Note: the PDK is modified. The flow below ran on ASAP7 with modified .lib files, in which the cells' delays, pin capacitances and power were randomly rescaled. The results are therefore not those of the original ASAP7. The other PDK files (.lef, .gds, wire RC) are unchanged.

--- src/rtl/swd_target_responder.sv ---
// -----------------------------------------------------------------------------
// swd_target_responder
//
// Target-side responder for the SWD wire protocol. It decodes the 8-bit host
// request, returns a 3-bit ACK, and then either drives 32 read-data bits plus
// parity or samples 32 write-data bits plus parity. swclk and swdio_i come
// from the pad and are brought into the clk domain through a 2-flop
// synchronizer. The FSM samples on synchronized rising edges and changes what
// it drives on synchronized falling edges. clk must run at 4x swclk or faster
// so that each swclk phase spans several clk cycles.
//
// Ports
//   clk, rst_n     system clock; synchronous active-low reset
//   swclk          SWD clock from the host (asynchronous to clk)
//   swdio_i        SWDIO pad input
//   swdio_o        SWDIO pad output value (0 whenever swdio_oe = 0)
//   swdio_oe       SWDIO pad output enable (1 = target drives)
//   ack_sel        ACK to return, sent LSB first (001 OK, 010 WAIT, 100 FAULT)
//   ack_sel_vld    1 = use ack_sel, 0 = use ACK_DEFAULT
//   rd_data        read data returned on OK reads
//   req_valid      one-clk pulse: a valid request was decoded
//   req_apndp      decoded APnDP, held until the next req_valid
//   req_rnw        decoded RnW, held until the next req_valid
//   req_addr       decoded {A3,A2}, held until the next req_valid
//   wr_valid       one-clk pulse: write data and parity captured
//   wr_data        captured write data, held until the next wr_valid
//   wr_parity_err  qualifies wr_valid; 1 = write parity mismatch
//   proto_err      one-clk pulse: malformed request
// -----------------------------------------------------------------------------
module swd_target_responder #(
  parameter logic [2:0] ACK_DEFAULT = 3'b001
) (
  input  logic        clk,
  input  logic        rst_n,
  input  logic        swclk,
  input  logic        swdio_i,
  output logic        swdio_o,
  output logic        swdio_oe,
  input  logic [2:0]  ack_sel,
  input  logic        ack_sel_vld,
  input  logic [31:0] rd_data,
  output logic        req_valid,
  output logic        req_apndp,
  output logic        req_rnw,
  output logic [1:0]  req_addr,
  output logic        wr_valid,
  output logic [31:0] wr_data,
  output logic        wr_parity_err,
  output logic        proto_err
);

  typedef enum logic [2:0] {
    ST_IDLE  = 3'd0,
    ST_REQ   = 3'd1,
    ST_TRN1  = 3'd2,
    ST_ACK   = 3'd3,
    ST_RDATA = 3'd4,
    ST_TRN2  = 3'd5,
    ST_WDATA = 3'd6
  } state_t;

  // Even parity (XOR reduction) of a 32-bit data word.
  function automatic logic par32(input logic [31:0] v);
    return ^v;
  endfunction

  // Even parity of the four request header bits {A3,A2,RnW,APnDP}.
  function automatic logic par4(input logic [3:0] v);
    return ^v;
  endfunction

  // Synchronizer and edge-detection state.
  logic swclk_s1_q, swclk_s2_q, swclk_prev_q;
  logic swdio_s1_q, swdio_s2_q;
  logic rise_evt, fall_evt;

  // FSM state and datapath registers.
  state_t      state_q;
  logic [5:0]  bit_cnt_q;
  logic [5:0]  req_bits_q;   // APnDP, RnW, A2, A3, parity, stop (LSB first)
  logic [2:0]  ack_q;
  logic [31:0] rd_q;
  logic        rd_par_q;
  logic [31:0] wr_shift_q;

  // Registered outputs.
  logic        swdio_o_q, swdio_oe_q;
  logic        req_valid_q, req_apndp_q, req_rnw_q;
  logic [1:0]  req_addr_q;
  logic        wr_valid_q, wr_parity_err_q, proto_err_q;
  logic [31:0] wr_data_q;

  // Combinational helpers.
  logic        req_ok_d;
  logic [4:0]  rd_idx_d;

  assign rise_evt = swclk_s2_q & ~swclk_prev_q;
  assign fall_evt = ~swclk_s2_q & swclk_prev_q;

  // Request check (park is the bit being sampled) and next read-bit index.
  always_comb begin
    req_ok_d = (req_bits_q[4] == par4(req_bits_q[3:0])) && !req_bits_q[5] && swdio_s2_q;
    rd_idx_d = bit_cnt_q[4:0] + 5'd1;
  end

  // Two-flop synchronizers for swclk and swdio_i, plus the previous swclk value
  // used for edge detection. swdio goes through the same depth so that data
  // stays aligned with the clock edge that qualifies it.
  always_ff @(posedge clk) begin
    if (!rst_n) begin
      swclk_s1_q   <= 1'b0;
      swclk_s2_q   <= 1'b0;
      swclk_prev_q <= 1'b0;
      swdio_s1_q   <= 1'b0;
      swdio_s2_q   <= 1'b0;
    end else begin
      swclk_s1_q   <= swclk;
      swclk_s2_q   <= swclk_s1_q;
      swclk_prev_q <= swclk_s2_q;
      swdio_s1_q   <= swdio_i;
      swdio_s2_q   <= swdio_s1_q;
    end
  end

  // Protocol FSM with registered pad and handshake outputs.
  always_ff @(posedge clk) begin
    if (!rst_n) begin
      state_q         <= ST_IDLE;
      bit_cnt_q       <= 6'd0;
      req_bits_q      <= 6'd0;
      ack_q           <= 3'd0;
      rd_q            <= 32'd0;
      rd_par_q        <= 1'b0;
      wr_shift_q      <= 32'd0;
      swdio_o_q       <= 1'b0;
      swdio_oe_q      <= 1'b0;
      req_valid_q     <= 1'b0;
      req_apndp_q     <= 1'b0;
      req_rnw_q       <= 1'b0;
      req_addr_q      <= 2'd0;
      wr_valid_q      <= 1'b0;
      wr_data_q       <= 32'd0;
      wr_parity_err_q <= 1'b0;
      proto_err_q     <= 1'b0;
    end else begin
      req_valid_q <= 1'b0;
      wr_valid_q  <= 1'b0;
      proto_err_q <= 1'b0;
      case (state_q)
        ST_IDLE: begin
          swdio_oe_q <= 1'b0;
          swdio_o_q  <= 1'b0;
          if (rise_evt && swdio_s2_q) begin
            state_q   <= ST_REQ;
            bit_cnt_q <= 6'd0;
          end
        end

        ST_REQ: begin
          if (rise_evt) begin
            if (bit_cnt_q == 6'd6) begin
              bit_cnt_q <= 6'd0;
              if (req_ok_d) begin
                req_valid_q <= 1'b1;
                req_apndp_q <= req_bits_q[0];
                req_rnw_q   <= req_bits_q[1];
                req_addr_q  <= {req_bits_q[3], req_bits_q[2]};
                ack_q       <= ack_sel_vld ? ack_sel : ACK_DEFAULT;
                state_q     <= ST_TRN1;
              end else begin
                proto_err_q <= 1'b1;
                state_q     <= ST_IDLE;
              end
            end else begin
              req_bits_q[bit_cnt_q[2:0]] <= swdio_s2_q;
              bit_cnt_q                  <= bit_cnt_q + 6'd1;
            end
          end
        end

        // First falling edge is the host releasing the line; the next one
        // starts the ACK.
        ST_TRN1: begin
          if (fall_evt) begin
            if (bit_cnt_q == 6'd0) begin
              bit_cnt_q <= 6'd1;
            end else begin
              swdio_oe_q <= 1'b1;
              swdio_o_q  <= ack_q[0];
              bit_cnt_q  <= 6'd0;
              state_q    <= ST_ACK;
            end
          end
        end

        ST_ACK: begin
          if (fall_evt) begin
            case (bit_cnt_q)
              6'd0: begin
                swdio_o_q <= ack_q[1];
                bit_cnt_q <= 6'd1;
              end
              6'd1: begin
                // Snapshot read data so it cannot change mid-transfer.
                swdio_o_q <= ack_q[2];
                rd_q      <= rd_data;
                rd_par_q  <= par32(rd_data);
                bit_cnt_q <= 6'd2;
              end
              default: begin
                bit_cnt_q <= 6'd0;
                if ((ack_q == 3'b001) && req_rnw_q) begin
                  swdio_o_q <= rd_q[0];
                  state_q   <= ST_RDATA;
                end else if (ack_q == 3'b001) begin
                  swdio_oe_q <= 1'b0;
                  swdio_o_q  <= 1'b0;
                  state_q    <= ST_TRN2;
                end else begin
                  swdio_oe_q <= 1'b0;
                  swdio_o_q  <= 1'b0;
                  state_q    <= ST_IDLE;
                end
              end
            endcase
          end
        end

        // bit_cnt_q holds the index of the bit currently on the wire; 32 means
        // parity is on the wire.
        ST_RDATA: begin
          if (fall_evt) begin
            if (bit_cnt_q < 6'd31) begin
              swdio_o_q <= rd_q[rd_idx_d];
              bit_cnt_q <= bit_cnt_q + 6'd1;
            end else if (bit_cnt_q == 6'd31) begin
              swdio_o_q <= rd_par_q;
              bit_cnt_q <= 6'd32;
            end else begin
              swdio_oe_q <= 1'b0;
              swdio_o_q  <= 1'b0;
              bit_cnt_q  <= 6'd0;
              state_q    <= ST_IDLE;
            end
          end
        end

        // The turnaround rising edge carries no data.
        ST_TRN2: begin
          if (rise_evt) begin
            bit_cnt_q <= 6'd0;
            state_q   <= ST_WDATA;
          end
        end

        ST_WDATA: begin
          if (rise_evt) begin
            if (bit_cnt_q < 6'd32) begin
              wr_shift_q[bit_cnt_q[4:0]] <= swdio_s2_q;
              bit_cnt_q                  <= bit_cnt_q + 6'd1;
            end else begin
              wr_valid_q      <= 1'b1;
              wr_data_q       <= wr_shift_q;
              wr_parity_err_q <= swdio_s2_q ^ par32(wr_shift_q);
              bit_cnt_q       <= 6'd0;
              state_q         <= ST_IDLE;
            end
          end
        end

        default: begin
          swdio_oe_q <= 1'b0;
          swdio_o_q  <= 1'b0;
          bit_cnt_q  <= 6'd0;
          state_q    <= ST_IDLE;
        end
      endcase
    end
  end

  assign swdio_o       = swdio_o_q;
  assign swdio_oe      = swdio_oe_q;
  assign req_valid     = req_valid_q;
  assign req_apndp     = req_apndp_q;
  assign req_rnw       = req_rnw_q;
  assign req_addr      = req_addr_q;
  assign wr_valid      = wr_valid_q;
  assign wr_data       = wr_data_q;
  assign wr_parity_err = wr_parity_err_q;
  assign proto_err     = proto_err_q;

endmodule

--- config.mk ---
export PLATFORM = asap7
export DESIGN_NAME = swd_target_responder
export DESIGN_NICKNAME = d
export VERILOG_FILES = /design/src/rtl/swd_target_responder.sv
export SDC_FILE = /design/constraint.sdc
export NUM_CORES = 1
export LEC_CHECK = 0
export ABC_AREA = 1
export BUFFER_PORTS_ARGS = -buffer_cell BUFx2_ASAP7_75t_R
export CORE_MARGIN = 1
export CORE_UTILIZATION = 50
export CORNER = TC
export CTS_CLUSTER_DIAMETER = 10
export CTS_CLUSTER_SIZE = 40
export DETAILED_ROUTE_END_ITERATION = 10
export GPL_ROUTABILITY_DRIVEN = 0
export HOLD_SLACK_MARGIN = 10.0
export PLACE_DENSITY = 0.71
export SLEW_MARGIN = 15
export SYNTH_ARGS = -nofsm -noshare
export SYNTH_HDL_FRONTEND = slang
export SYNTH_SLANG_ARGS = --single-unit
export TC_NLDM_LIB_FILES = /design/modified/asap7sc7p5t_AO_RVT_TT_nldm_211120.lib /design/modified/asap7sc7p5t_INVBUF_RVT_TT_nldm_220122.lib /design/modified/asap7sc7p5t_OA_RVT_TT_nldm_211120.lib /design/modified/asap7sc7p5t_SIMPLE_RVT_TT_nldm_211120.lib /design/modified/asap7sc7p5t_SEQ_RVT_TT_nldm_220123.lib
--- constraint.sdc ---
# times in ps, capacitances in fF
create_clock -name clk -period 1475 [get_ports clk]
set_input_delay 0 -clock clk [delete_from_list [all_inputs] [get_ports clk]]
set_output_delay 0 -clock clk [all_outputs]
set_load 5 [all_outputs]
--- asap7_excerpts/config.mk ---
# Excerpt of asap7/config.mk
# The design's config.mk overrides what is set with ?=.
export DONT_USE_CELLS          = *x1p*_ASAP7* *xp*_ASAP7*
export DONT_USE_CELLS          += SDF* ICG*
export MIN_ROUTING_LAYER       ?= M2
export MIN_CLK_ROUTING_LAYER   ?= M4
export MAX_ROUTING_LAYER       ?= M7
--- asap7_excerpts/tech.lef ---
# Excerpt of asap7/lef/asap7_tech_1x_201209.lef
LAYER M2
  TYPE ROUTING ;
  DIRECTION HORIZONTAL ;
  WIDTH 0.018 ;
  PITCH 0.045 0.036 ;
END M2
LAYER M3
  TYPE ROUTING ;
  DIRECTION VERTICAL ;
  PITCH 0.036 ;
  WIDTH 0.018 ;
END M3
LAYER M4
  TYPE ROUTING ;
  DIRECTION HORIZONTAL ;
  PITCH 0.048 ;
  WIDTH 0.024 ;
END M4
LAYER M5
  TYPE ROUTING ;
  DIRECTION VERTICAL ;
  PITCH 0.048 ;
  WIDTH 0.024 ;
END M5
LAYER M6
  TYPE ROUTING ;
  DIRECTION HORIZONTAL ;
  PITCH 0.064 ;
  WIDTH 0.032 ;
END M6
LAYER M7
  TYPE ROUTING ;
  DIRECTION VERTICAL ;
  PITCH 0.064 ;
  WIDTH 0.032 ;
  TYPE ROUTING ;
  DIRECTION VERTICAL ;
END M7
# Excerpt of asap7/lef/asap7sc7p5t_28_R_1x_220121a.lef
SITE asap7sc7p5t
  CLASS CORE ;
  SIZE 0.054 BY 0.270 ;
END asap7sc7p5t
--- asap7_excerpts/setRC.tcl ---
# Excerpt of asap7/setRC.tcl
# Resistance in kohm and capacitance in fF, per um of wire. Final timing uses extracted values instead.
set_layer_rc -layer M2 -resistance 4.62311E-02 -capacitance 1.84542E-01
set_layer_rc -layer M3 -resistance 3.63251E-02 -capacitance 1.53955E-01
set_layer_rc -layer M4 -resistance 2.03083E-02 -capacitance 1.89434E-01
set_layer_rc -layer M5 -resistance 1.93005E-02 -capacitance 1.71593E-01
set_layer_rc -layer M6 -resistance 1.18619E-02 -capacitance 1.76146E-01
set_layer_rc -layer M7 -resistance 1.25311E-02 -capacitance 1.47030E-01
set_wire_rc -signal -resistance 3.23151E-02 -capacitance 1.73323E-01
set_wire_rc -clock -resistance 5.13971E-02 -capacitance 1.44549E-01
--- asap7_excerpts/modified/cells.lib ---
/* modified .lib: these are not the original PDK's values */
/* An excerpt, not the whole library; the values are the modified ones that the flow read. It holds,
   for a selection of cell families, the type with the most instances after synthesis (run 1). It
   also covers part of the worst setup path after synthesis (run 1). Some of that path's arcs have
   their delay table, with only the index points near the path's slews and loads. Where several
   tables fit an arc's edges, the slowest sets its delay; tables that set no delay on this path are
   left out. Further tables are examples, with their first few index points only. All files have the
   units and conditions of the first. Other cells, attributes and tables are omitted. */
/* /design/modified/asap7sc7p5t_AO_RVT_TT_nldm_211120.lib (modified) */
library (asap7sc7p5t_AO_RVT_TT_nldm_211120) {
  delay_model : table_lookup;
  capacitive_load_unit (1,ff);
  leakage_power_unit : "1pW";
  time_unit : "1ps";
  voltage_unit : "1V";
  nom_voltage : 0.7;
  lu_table_template (delay_template_7x7_x1) {
    variable_1 : input_net_transition;
    variable_2 : total_output_net_capacitance;
  }
  power_lut_template (power_template_7x7_x1) {
    variable_1 : input_transition_time;
    variable_2 : total_output_net_capacitance;
  }
  cell (AOI21x1_ASAP7_75t_R) {
    area : 0.11664;
    leakage_power () {
      value : 60.9403;
    }
    pin (Y) {
      direction : output;
      function : "(!A1 * !B) + (!A2 * !B)";
      timing () {
        related_pin : "B";
        timing_sense : negative_unate;
        timing_type : combinational;
        when : "(A1 * !A2)";
        cell_rise (delay_template_7x7_x1) {
          index_1 ("10, 20");
          index_2 ("0.36, 0.72, 1.44");
          values ( \
            "12.4687, 14.2225, 17.7872", \
            "15.8233, 18.0055, 21.687" \
          );
        }
      }
      internal_power () {
        related_pin : "B";
        when : "(!A1 * !A2)";
        rise_power (power_template_7x7_x1) {
          index_1 ("5, 10, 20");
          index_2 ("0.36, 0.72");
          values ( \
            "0.187706, 0.190627", \
            "0.183455, 0.187088", \
            "0.183261, 0.183216" \
          );
        }
      }
    }
    pin (A1) {
      direction : input;
      capacitance : 1.03464;
    }
    pin (A2) {
      direction : input;
      capacitance : 0.895859;
    }
    pin (B) {
      direction : input;
      capacitance : 1.05496;
    }
  }
}
/* /design/modified/asap7sc7p5t_INVBUF_RVT_TT_nldm_220122.lib (modified) */
library (asap7sc7p5t_INVBUF_RVT_TT_nldm_211120) {
  lu_table_template (delay_template_7x7_x1) {
    variable_1 : input_net_transition;
    variable_2 : total_output_net_capacitance;
  }
  cell (BUFx2_ASAP7_75t_R) {
    area : 0.0729;
    leakage_power () {
      value : 58.6632;
    }
    pin (Y) {
      direction : output;
      function : "A";
    }
    pin (A) {
      direction : input;
      capacitance : 0.464823;
    }
  }
  cell (BUFx3_ASAP7_75t_R) {
    area : 0.08748;
    pin (Y) {
      direction : output;
      function : "A";
      timing () {
        related_pin : "A";
        timing_sense : positive_unate;
        timing_type : combinational;
        cell_fall (delay_template_7x7_x1) {
          index_1 ("20, 40, 80");
          index_2 ("2.88, 5.76, 11.52");
          values ( \
            "46.0492, 53.1483, 65.5046", \
            "58.0594, 65.394, 78.1191", \
            "74.6844, 82.4469, 95.6072" \
          );
        }
      }
    }
    pin (A) {
      direction : input;
      capacitance : 0.547743;
    }
  }
  cell (INVx1_ASAP7_75t_R) {
    area : 0.04374;
    leakage_power () {
      value : 30.6953;
    }
    pin (Y) {
      direction : output;
      function : "!A";
    }
    pin (A) {
      direction : input;
      capacitance : 0.464946;
    }
  }
  cell (INVx2_ASAP7_75t_R) {
    area : 0.05832;
    pin (Y) {
      direction : output;
      function : "!A";
      timing () {
        related_pin : "A";
        timing_sense : negative_unate;
        timing_type : combinational;
        cell_fall (delay_template_7x7_x1) {
          index_1 ("40, 80, 160");
          index_2 ("1.44, 2.88");
          values ( \
            "19.0257, 26.0848", \
            "24.8235, 34.5882", \
            "32.0013, 45.5073" \
          );
        }
      }
    }
    pin (A) {
      direction : input;
      capacitance : 0.894607;
    }
  }
}
/* /design/modified/asap7sc7p5t_OA_RVT_TT_nldm_211120.lib (modified) */
library (asap7sc7p5t_OA_RVT_TT_nldm_211120) {
  lu_table_template (delay_template_7x7_x1) {
    variable_1 : input_net_transition;
    variable_2 : total_output_net_capacitance;
  }
  cell (OAI21x1_ASAP7_75t_R) {
    area : 0.11664;
    leakage_power () {
      value : 74.2451;
    }
    pin (Y) {
      direction : output;
      function : "(!A1 * !A2) + (!B)";
      timing () {
        related_pin : "A1";
        timing_sense : negative_unate;
        timing_type : combinational;
        cell_rise (delay_template_7x7_x1) {
          index_1 ("5, 10");
          index_2 ("0.72, 1.44, 2.88");
          values ( \
            "17.667, 22.5402, 32.2116", \
            "20.2611, 25.1832, 34.9156" \
          );
        }
      }
    }
    pin (A1) {
      direction : input;
      capacitance : 1.01228;
    }
    pin (A2) {
      direction : input;
      capacitance : 0.866772;
    }
    pin (B) {
      direction : input;
      capacitance : 1.13813;
    }
  }
}
/* /design/modified/asap7sc7p5t_SIMPLE_RVT_TT_nldm_211120.lib (modified) */
library (asap7sc7p5t_SIMPLE_RVT_TT_nldm_211120) {
  lu_table_template (delay_template_7x7_x1) {
    variable_1 : input_net_transition;
    variable_2 : total_output_net_capacitance;
  }
  power_lut_template (power_template_7x7_x1) {
    variable_1 : input_transition_time;
    variable_2 : total_output_net_capacitance;
  }
  cell (AND3x1_ASAP7_75t_R) {
    area : 0.08748;
    leakage_power () {
      value : 39.2964;
    }
    pin (Y) {
      direction : output;
      function : "(A * B * C)";
      timing () {
        related_pin : "A";
        timing_sense : positive_unate;
        timing_type : combinational;
        cell_rise (delay_template_7x7_x1) {
          index_1 ("5, 10");
          index_2 ("0.72, 1.44");
          values ( \
            "38.1116, 44.6929", \
            "40.3663, 47.0299" \
          );
        }
      }
    }
    pin (A) {
      direction : input;
      capacitance : 0.607448;
    }
    pin (B) {
      direction : input;
      capacitance : 0.569605;
    }
    pin (C) {
      direction : input;
      capacitance : 0.568859;
    }
  }
  cell (NAND2x1_ASAP7_75t_R) {
    area : 0.08748;
    leakage_power () {
      value : 41.9683;
    }
    pin (Y) {
      direction : output;
      function : "(!A) + (!B)";
      timing () {
        related_pin : "B";
        timing_sense : negative_unate;
        timing_type : combinational;
        cell_rise (delay_template_7x7_x1) {
          index_1 ("20, 40, 80");
          index_2 ("5.76, 11.52");
          values ( \
            "50.8841, 85.0593", \
            "62.3061, 96.2567", \
            "83.2649, 118.289" \
          );
        }
      }
    }
    pin (A) {
      direction : input;
      capacitance : 0.980281;
    }
    pin (B) {
      direction : input;
      capacitance : 0.980428;
    }
  }
  cell (NOR2x1_ASAP7_75t_R) {
    area : 0.08748;
    leakage_power () {
      value : 45.9552;
    }
    pin (Y) {
      direction : output;
      function : "(!A * !B)";
      timing () {
        related_pin : "A";
        timing_sense : negative_unate;
        timing_type : combinational;
        cell_fall (delay_template_7x7_x1) {
          index_1 ("40, 80");
          index_2 ("2.88, 5.76, 11.52");
          values ( \
            "42.3782, 57.0547, 85.7393", \
            "57.0756, 76.7578, 107.644" \
          );
        }
      }
    }
    pin (A) {
      direction : input;
      capacitance : 1.07146;
    }
    pin (B) {
      direction : input;
      capacitance : 1.08838;
    }
  }
  cell (OR3x1_ASAP7_75t_R) {
    area : 0.08748;
    leakage_power () {
      value : 62.2355;
    }
    pin (Y) {
      direction : output;
      function : "(A) + (B) + (C)";
      timing () {
        related_pin : "A";
        timing_sense : positive_unate;
        timing_type : combinational;
        cell_rise (delay_template_7x7_x1) {
          index_1 ("5, 10");
          index_2 ("0.72, 1.44");
          values ( \
            "25.9442, 31.9117", \
            "29.2118, 35.1681" \
          );
        }
      }
    }
    pin (A) {
      direction : input;
      capacitance : 0.627;
    }
    pin (B) {
      direction : input;
      capacitance : 0.586246;
    }
    pin (C) {
      direction : input;
      capacitance : 0.586549;
    }
  }
  cell (XOR2x2_ASAP7_75t_R) {
    area : 0.16038;
    leakage_power () {
      value : 169.899;
    }
    pin (Y) {
      direction : output;
      function : "(A * !B) + (!A * B)";
      timing () {
        related_pin : "A";
        timing_sense : positive_unate;
        timing_type : combinational;
        when : "!B";
        cell_rise (delay_template_7x7_x1) {
          index_1 ("5, 10, 20");
          index_2 ("1.44, 2.88, 5.76");
          values ( \
            "24.6371, 28.8155, 35.9765", \
            "25.9273, 30.1028, 37.2637", \
            "28.3196, 32.4756, 39.6116" \
          );
        }
      }
      internal_power () {
        related_pin : "B";
        when : "!A";
        rise_power (power_template_7x7_x1) {
          index_1 ("5, 10");
          index_2 ("1.44, 2.88");
          values ( \
            "0.154486, 0.159317", \
            "0.1523, 0.157398" \
          );
        }
      }
    }
    pin (A) {
      direction : input;
      capacitance : 0.884004;
    }
    pin (B) {
      direction : input;
      capacitance : 0.93315;
    }
  }
}
/* /design/modified/asap7sc7p5t_SEQ_RVT_TT_nldm_220123.lib (modified) */
library (asap7sc7p5t_SEQ_RVT_TT_nldm_220123) {
  lu_table_template (delay_template_7x7) {
    variable_1 : input_net_transition;
    variable_2 : total_output_net_capacitance;
  }
  power_lut_template (passive_power_template_7x1) {
    variable_1 : input_transition_time;
  }
  cell (DFFHQNx1_ASAP7_75t_R) {
    area : 0.2916;
    leakage_power () {
      value : 133.247;
    }
    pin (QN) {
      direction : output;
      function : "IQN";
      timing () {
        related_pin : "CLK";
        timing_sense : non_unate;
        timing_type : rising_edge;
        cell_rise (delay_template_7x7) {
          index_1 ("5, 10, 20");
          index_2 ("1.44, 2.88, 5.76");
          values ( \
            "90.0598, 103.869, 127.024", \
            "93.0721, 106.884, 130.036", \
            "98.744, 112.555, 135.709" \
          );
        }
      }
    }
    pin (CLK) {
      direction : input;
      capacitance : 0.422515;
      internal_power () {
        when : "(!D * !QN)";
        fall_power (passive_power_template_7x1) {
          index_1 ("5, 10, 20");
          values ( \
            "0.728773, 0.724414, 0.716923" \
          );
        }
      }
    }
    pin (D) {
      direction : input;
      capacitance : 0.497352;
    }
    ff (IQN,IQNN) {
      clocked_on : "CLK";
      next_state : "!D";
    }
  }
}
The following results are with the modified .lib, not the original.
### The excerpt's cells in the synthesized netlist (run 1)

Instances and area
* AOI21x1: number 157, area of all instances 18.312 µm²
* DFFHQNx1: number 130, area of all instances 37.908 µm²
* INVx1: number 124, area of all instances 5.424 µm²
* XOR2x2: number 66, area of all instances 10.585 µm²
* NAND2x1: number 66, area of all instances 5.774 µm²
* NOR2x1: number 48, area of all instances 4.199 µm²
* OAI21x1: number 46, area of all instances 5.365 µm²
* BUFx2: number 22, area of all instances 1.604 µm²
* AND3x1: number 13, area of all instances 1.137 µm²
* BUFx3: number 11, area of all instances 0.962 µm²
* INVx2: number 9, area of all instances 0.525 µm²
* OR3x1: number 1, area of all instances 0.087 µm²
* types not in the excerpt (22): number 175, area of all instances 22.322 µm²
* all cells: number 868, area of all instances 114.205 µm²

### Cell delays on the worst setup path before layout (run 1)

OpenSTA, ideal clock, no wires.

* kind: register -> register
* launch clock arrival: 0.0 ps

Arcs
* DFFHQNx1: arc CLK->QN, edge in and out rise->rise, input transition 0.0 ps, load capacitance 3.35 fF, arc delay 104.7 ps, output arrival 104.7 ps
* NOR2x1: arc A->Y, edge in and out rise->fall, input transition 71.4 ps, load capacitance 7.05 fF, arc delay 79.3 ps, output arrival 184.0 ps
* INVx3: arc A->Y, edge in and out fall->rise, input transition 95.1 ps, load capacitance 4.56 fF, arc delay 45.1 ps, output arrival 229.2 ps
* NOR2x1: arc B->Y, edge in and out rise->fall, input transition 53.0 ps, load capacitance 0.98 fF, arc delay 28.1 ps, output arrival 257.3 ps
* NAND2x1: arc B->Y, edge in and out fall->rise, input transition 29.0 ps, load capacitance 6.74 fF, arc delay 61.9 ps, output arrival 319.1 ps
* INVx2: arc A->Y, edge in and out rise->fall, input transition 101.6 ps, load capacitance 2.66 fF, arc delay 35.9 ps, output arrival 355.0 ps
* BUFx3: arc A->Y, edge in and out fall->fall, input transition 42.6 ps, load capacitance 5.09 fF, arc delay 64.8 ps, output arrival 419.8 ps
* AO21x1: arc A1->Y, edge in and out fall->fall, input transition 32.2 ps, load capacitance 1.05 fF, arc delay 35.4 ps, output arrival 455.2 ps
* AOI21x1: arc B->Y, edge in and out fall->rise, input transition 16.0 ps, load capacitance 0.50 fF, arc delay 15.3 ps, output arrival 470.4 ps

* arrival: 470.4 ps
* data required time: 1440.6 ps
* setup slack: 970.2 ps

The following results are with the modified .lib, not the original.
==> results_dict.tcl, run 1 <==
set metrics [dict create \
    total_power_per_unit_cell_area_nw_per_um2 2200 \
    row_count 55 \
    worst-endpoint-required_ps 1619 \
    max_cap_violations 0 \
    final.fill_count 1122 \
    synth.avg_cell_area_um2 0.132 \
    combinational_share_of_power 0.199 \
    total_switching_power_mw 0.0815 \
    fin_skew_ps 9.28 \
    netlist.top_cell.by_area "DFFHQNx1" \
    async_reset_ff_frac 0 \
    grt_usage 0.0890 \
    route.vias.total 7705 \
    clock_power_share 0.337 \
    power.switching_fraction 0.273 \
    area_of_the_die_um2 293 \
    grt_pass1_wl_mm 3.48 \
    fp.coreArea_um2 224 \
    drive_above_1_share 0.354 \
    number_of_global_route_vias_before_repair 7421 \
    slew_viol_final 0 \
    number_of_hold_violations_in_the_final_report 0 \
    synth_nets 908 \
    drt.antenna.violating_nets 0 \
    route.detailed.drc 0 \
    yosys.cell_types.count 34 \
    totalWireLength_mm 2.09 \
    pre_repair_dr_iteration_count 4 \
    die_height_um 17.1 \
    io_buffers 81 \
    first_iter_violations 112 \
    yosysWarnings 1 \
    clk_pin_slew_worst_paths_ps 31 \
    worst_path_largest_cell_delay_ps 198 \
    endpoint_kind "flip-flop" \
    die_width_um 17.1 \
    synth_common_cells "157 x AOI21x1, 130 x DFFHQNx1, 124 x INVx1, 66 x NAND2x1, 66 x XOR2x2" \
    clock_tree.buffer_depth 2 \
    cp_max_fo 66 \
    critical_path_slowest_stage_cell "DFFHQNx2" \
    fin_crit_share 0.611 \
    timing.setup.tns_ps 0 \
    synth.yosys.seq_area_share 0.332 \
    io-pin-count 82 \
    tritoncts "done" \
    criticalPathCategory "flip-flop to flip-flop" \
    most_frequent_cell_on_the_critical_path "BUFx2" \
    worst-path-buf-inv 4 \
    crit_chain "INVx2, NAND2x1, NOR2x2, AND3x2, NAND2x2, BUFx6f, OAI21x1, BUFx2, AOI21x1, BUFx2" \
    routed_via_density 6.40 \
    hold_path.class "input pin to flip-flop" \
    grt_overflow_total 0 \
    leakage_nw 65.2 \
    initial_core_utilization 0.510 \
    netlist_top_cells_area "DFFHQNx1 33%, AOI21x1 16%, XOR2x2 9.3%" \
    synthFlopType "DFFHQNx1" \
    htreeDepth 4 \
    synthCells 868 \
    number_of_antenna_diodes 0 \
    finalCriticalPeriod_ps 902 \
    cp_data_arrival_time_ps 1046 \
    drt-wirelength-per-cell_um 1.73 \
    max-vdd-ir-drop_mv 0.852 \
    cts_setup_buffers 0 \
    grt_start_max_net_pins 67 \
    p_seq_frac 0.464 \
    clkLatencyLatePin_ps 168 \
    rsz0062_at_grt "false" \
    timing_worst_slew_pin_value_ps 239 \
    tritoncts.num_buffers 17 \
    worst_slack_ps 573 \
    dp.final_hpwl_mm 1.43 \
    final_core_utilization 0.605 \
    cts.root.buffer_cell "BUFx4" \
    crit_family "buffers and inverters" \
    synth.most_common_cell "AOI21x1" \
    finish.net_count 1121 \
    max_slew_margin 0.254 \
    netlist_area_um2 114 \
    setup_viol 0 \
    clock-sinks 130 \
    pre_cts_slack_ps 698 \
    synth.top_cell.area_share 0.332 \
    area_delta_synth_final_pct 18.4 \
    cp-start-kind "flip-flop" \
    result_of_the_run "finished, final reports clean" \
    internal_power_mw 0.217 \
    achievable-frequency_ghz 1.11 \
    postSynthRegisterBits 130 \
]
-- final timing paths --
path | start | end | slack [ps] | cells after the start
max | bit_cnt_q[0]$_SDFFE_PN0P_ | rd_q[10]$_SDFFE_PN0P_ | 573 | 10
min | rd_data[14] | rd_q[14]$_SDFFE_PN0P_ | 14 | 7
max reg2reg | bit_cnt_q[0]$_SDFFE_PN0P_ | rd_q[10]$_SDFFE_PN0P_ | 573 | 10
min reg2reg | wr_data[2]$_SDFFE_PN0P_ | wr_data[2]$_SDFFE_PN0P_ | 86 | 1
-- worst reg2reg max path: stages, from the launching register on --
cell and delay (ps):
DFFHQNx2 198, INVx2 119, NAND2x1 95, NOR2x2 56, AND3x2 68, NAND2x2 22, BUFx6f 110, OAI21x1 73
BUFx2 67, AOI21x1 18, BUFx2 52
-- power groups by stage --
stage          combinational (mW)  clock, mW  sequential (mW)
5_1_grt                    0.0619      0.105            0.139
3_5_place_dp               0.0535          0            0.144
3_3_place_gp               0.0533          0            0.144
6_report                   0.0592      0.101            0.138
4_1_cts                    0.0588      0.102            0.138
2_1_floorplan              0.0509          0            0.141
-- flip-flops by register name, indices dropped and copies added, names as in the netlist, 2 cells and up --
register	flops
ack_q	3
bit_cnt_q	6
rd_q	32
req_addr	2
req_bits_q	6
state_q	3
wr_data	32
wr_shift_q	32
-- routing by layer --
| metal | routed length [um] | vias up | share of wire | track usage |
|---|---|---|---|---|
| M5 | 47 | 2 | 0.023 | 0.0208 |
| M6 | 0 | 0 | 0 | 0 |
| M3 | 1070 | 241 | 0.51 | 0.185 |
| M7 | 0 | - | 0 | 0 |
| M4 | 96 | 64 | 0.046 | 0.0248 |
| M2 | 872 | 4178 | 0.42 | 0.202 |
| M1 | - | 3220 | - | - |
-- logic make-up after synthesis --
logic type | after synthesis | synth area share
compound gates | 287 | 0.281
flops | 130 | 0.332
simple gates | 191 | 0.184
buf+inv | 187 | 0.101
xor+xnor | 73 | 0.103
-- per-stage QoR --
| step | total power, mW | hold slack [ps] | area [um2] | instances |
|---|---|---|---|---|
| floorplan | 0.191 | 1.89 | 114 | 868 |
| global placement | 0.198 | 39.6 | 119 | 1016 |
| detailed placement | 0.198 | 40.0 | 119 | 1018 |
| CTS | 0.299 | 10.3 | 135 | 1204 |
| global route | 0.306 | 10.8 | 135 | 1204 |
| finish | 0.298 | 14.5 | 135 | 1204 |
-- area by class of cell --
| type | instances | area [um2] | area share |
|---|---|---|---|
| flip-flops and latches | 130 | 37.9 | 0.280 |
| well taps | 110 | 3.21 | 0.0237 |
| inverters | 137 | 6.34 | 0.0469 |
| repair buffers | 244 | 18.1 | 0.134 |
| clock buffers | 24 | 3.97 | 0.0293 |
| multi-input cells | 551 | 64.8 | 0.479 |
| clock inverters | 8 | 0.962 | 0.00711 |
-- repair_timing --
item / in CTS / in global routing
gates resized for setup: 0 / 0
hold buffers: 154 / 0
hold endpoints to repair: 51 / 0
-- cell usage in the layout (no fill, tap or decap) --
cell type / instances
AND2x2: 5
NAND3x1: 41
INVx4: 5
NOR3x2: 2
BUFx10: 16
AO32x1: 1
INVx6: 2
INVx1: 122
NOR2x2: 4
OAI21x1: 46
AOI22x1: 10
DFFHQNx1: 129
AO31x2: 1
AOI211x1: 3
NAND2x2: 4
AND3x1: 13
AND4x1: 1
INVx3: 4
OR3x1: 1
NOR2x1: 48
XNOR2x2: 7
BUFx3: 6
DFFHQNx2: 1
INVx5: 1
OA21x2: 5
BUFx2: 239
BUFx4: 2
AO21x1: 64
BUFx4f: 4
NAND2x1: 66
CKINVDCx5p33: 1
XOR2x2: 66
NOR3x1: 5
INVx2: 10
AOI21x1: 157
AND3x2: 1
BUFx6f: 1
Power figures use the tool's default switching activity.
==> run 2, diff against run 1 <==
- PLACE_DENSITY: 0.71 -> 0.73
- clock period: 1475 -> 770 ps (I/O delays scaled with it)
The following results are with the modified .lib, not the original.
==> run 2 against run 1 <==
Compared with the run above:
- sequential power up 88%
- clock power up 99%
- flip-flop and latch count unchanged
==> results_dict.tcl, run 2 (same netlist as run 1, synthesis figures left out) <==
set metrics [dict create \
    cp_max_fo 33 \
    grt_usage 0.0856 \
    rsz0062_at_grt "false" \
    clkLatencyLatePin_ps 165 \
    max_slew_margin 0.303 \
    number_of_hold_violations_in_the_final_report 0 \
    route.detailed.drc 0 \
    finalNonFillerCells 1211 \
    regToRegStartpoint "state_q[1]$_SDFFE_PN0P_" \
    die_height_um 17.1 \
    drt.antenna.violating_nets 0 \
    critical_path_slowest_stage_cell "DFFHQNx1" \
    dp.final_hpwl_mm 1.40 \
    worstSetupPathDepth 10 \
    tritoncts "done" \
    m3_wirelength_mm 1.02 \
    leakage_nw 66.0 \
    multi_input_comb_area_um2 64.8 \
    total_power_per_unit_cell_area_nw_per_um2 4270 \
    cp-start-kind "flip-flop" \
    worst-path-buf-inv 4 \
    layout_common_cells "238 x BUFx2, 157 x AOI21x1, 129 x DFFHQNx1" \
    pre_repair_dr_iteration_count 4 \
    totalWireLength_mm 1.98 \
    finish.net_count 1129 \
    worst-endpoint-required_ps 912 \
    drive_above_1_share 0.358 \
    clock_tree.buffer_depth 2 \
    criticalPathCategory "flip-flop to flip-flop" \
    hold_path.class "input pin to flip-flop" \
    cp_data_arrival_time_ps 878 \
    io-pin-count 82 \
    achievable-frequency_ghz 1.36 \
    setup_viol 0 \
    max-vdd-ir-drop_mv 1.74 \
    m2_length_um 822 \
    initial_core_utilization 0.510 \
    worst_path_largest_cell_delay_ps 178 \
    final.fill_count 1106 \
    number_of_global_route_vias_before_repair 7370 \
    area_delta_synth_final_pct 19.3 \
    max_cap_violations 0 \
    die_width_um 17.1 \
    clock-sinks 130 \
    slew_viol_final 0 \
    routed_via_density 6.24 \
    rr_endpoint "rd_q[27]$_SDFFE_PN0P_" \
    grt_pass1_wl_mm 3.37 \
    endpoint_kind "flip-flop" \
    number_of_antenna_diodes 0 \
    finalCriticalPeriod_ps 736 \
    drt-wirelength-per-cell_um 1.64 \
    layout.area.seq_um2 37.9 \
    hold_path_end "rd_q[12]$_SDFFE_PN0P_" \
    dpl.cell_count 1024 \
    row_count 55 \
    timing.hold.worst.start "rd_data[12]" \
    routed_wl_m4_um 90 \
    timing_worst_slew_pin_value_ps 223 \
    fin_skew_ps 8.98 \
    ff2ff_path_depth 10 \
    tritoncts.num_buffers 17 \
    timing.setup.tns_ps 0 \
    number_of_cells_on_the_worst_hold_path 7 \
    cts.root.buffer_cell "BUFx4" \
    clk_pin_slew_worst_paths_ps 29 \
    grt_start_max_net_pins 36 \
    crit_chain "NOR2x2, NAND2x2, INVx4, AND3x2, NAND2x2, BUFx6f, OAI21x1, BUFx2, AOI21x1, BUFx2" \
    fp.coreArea_um2 224 \
    htreeDepth 4 \
    final_common_cell "BUFx2" \
    regToRegSetupSlack_ps 34 \
    area_of_the_die_um2 293 \
    grt_overflow_total 0 \
    route.vias.total 7558 \
    crit_family "buffers and inverters" \
    fin_crit_share 0.955 \
    cts.repair.resized 0 \
    result_of_the_run "finished, final reports clean" \
    first_iter_violations 128 \
    io_buffers 81 \
]
==> run 2: cell count changes in the layout (fill, tap and decap cells not counted), sizes merged <==
| cell | previous run | this run |
|---|---|---|
| BUF | 268 | 274 |
| INV | 144 | 145 |
==> run 2: power by group <==
part	total, mW	leakage, nW	switching (mW)	internal, mW
combinational	0.120	46.3	0.0763	0.0439
sequential	0.260	16.5	0.00366	0.257
clock	0.201	3.16	0.0754	0.126
==> run 2: area by class of cell <==
cell class	count	share of cell area
Tap cell	110	0.0235
Clock buffer	22	0.0307
Sequential cell	130	0.278
Timing Repair Buffer	252	0.138
Inverter	137	0.0465
Clock inverter	9	0.00706
Multi-Input combinational cell	551	0.475
==> run 2: worst register-to-register path: cells and delay by family, from the launching register on <==
family | cells | stage delay, ps
simple gates | 4 | 234
buf+inv | 4 | 244
flops | 1 | 178
compound gates | 2 | 57
==> run 2: timing repair <==
item                                   in CTS  in global routing
hold buffers                              156                  0
endpoints found under the hold margin      71                  0
setup endpoints to repair                   0                  0
setup buffers                               0                  0
==> run 2: per-layer routing <==
metal	GRT usage	part of all wire	up-vias
M2	0.193	0.42	4034
M7	0	0	-
M5	0.0232	0.025	0
M4	0.0202	0.045	62
M1	-	-	3235
M6	0	0	0
M3	0.179	0.51	227
==> run 2: worst max path at each step <==
stage / start / to / slack [ps]
3_5_place_dp: state_q[1]$_SDFFE_PN0P_ / rd_q[27]$_SDFFE_PN0P_ / 145
4_1_cts: state_q[1]$_SDFFE_PN0P_ / rd_q[29]$_SDFFE_PN0P_ / 48
2_1_floorplan: swclk_s2_q$_SDFF_PN0_ / wr_data[8]$_SDFFE_PN0P_ / 265
6_report: state_q[1]$_SDFFE_PN0P_ / rd_q[27]$_SDFFE_PN0P_ / 34
5_1_grt: state_q[1]$_SDFFE_PN0P_ / rd_q[29]$_SDFFE_PN0P_ / 15
3_3_place_gp: state_q[1]$_SDFFE_PN0P_ / rd_q[27]$_SDFFE_PN0P_ / 157
==> run 2: through the flow <==
step	total power [mW]	setup slack [ps]	hold slack, ps	util	area [um2]
floorplan	0.367	265	1.89	-	114
global placement	0.380	157	38.9	0.535	120
detailed placement	0.380	145	39.7	0.535	120
CTS	0.584	48.3	11.1	0.609	136
global route	0.596	15.2	13.7	0.609	136
finish	0.582	34.5	18.2	0.609	136
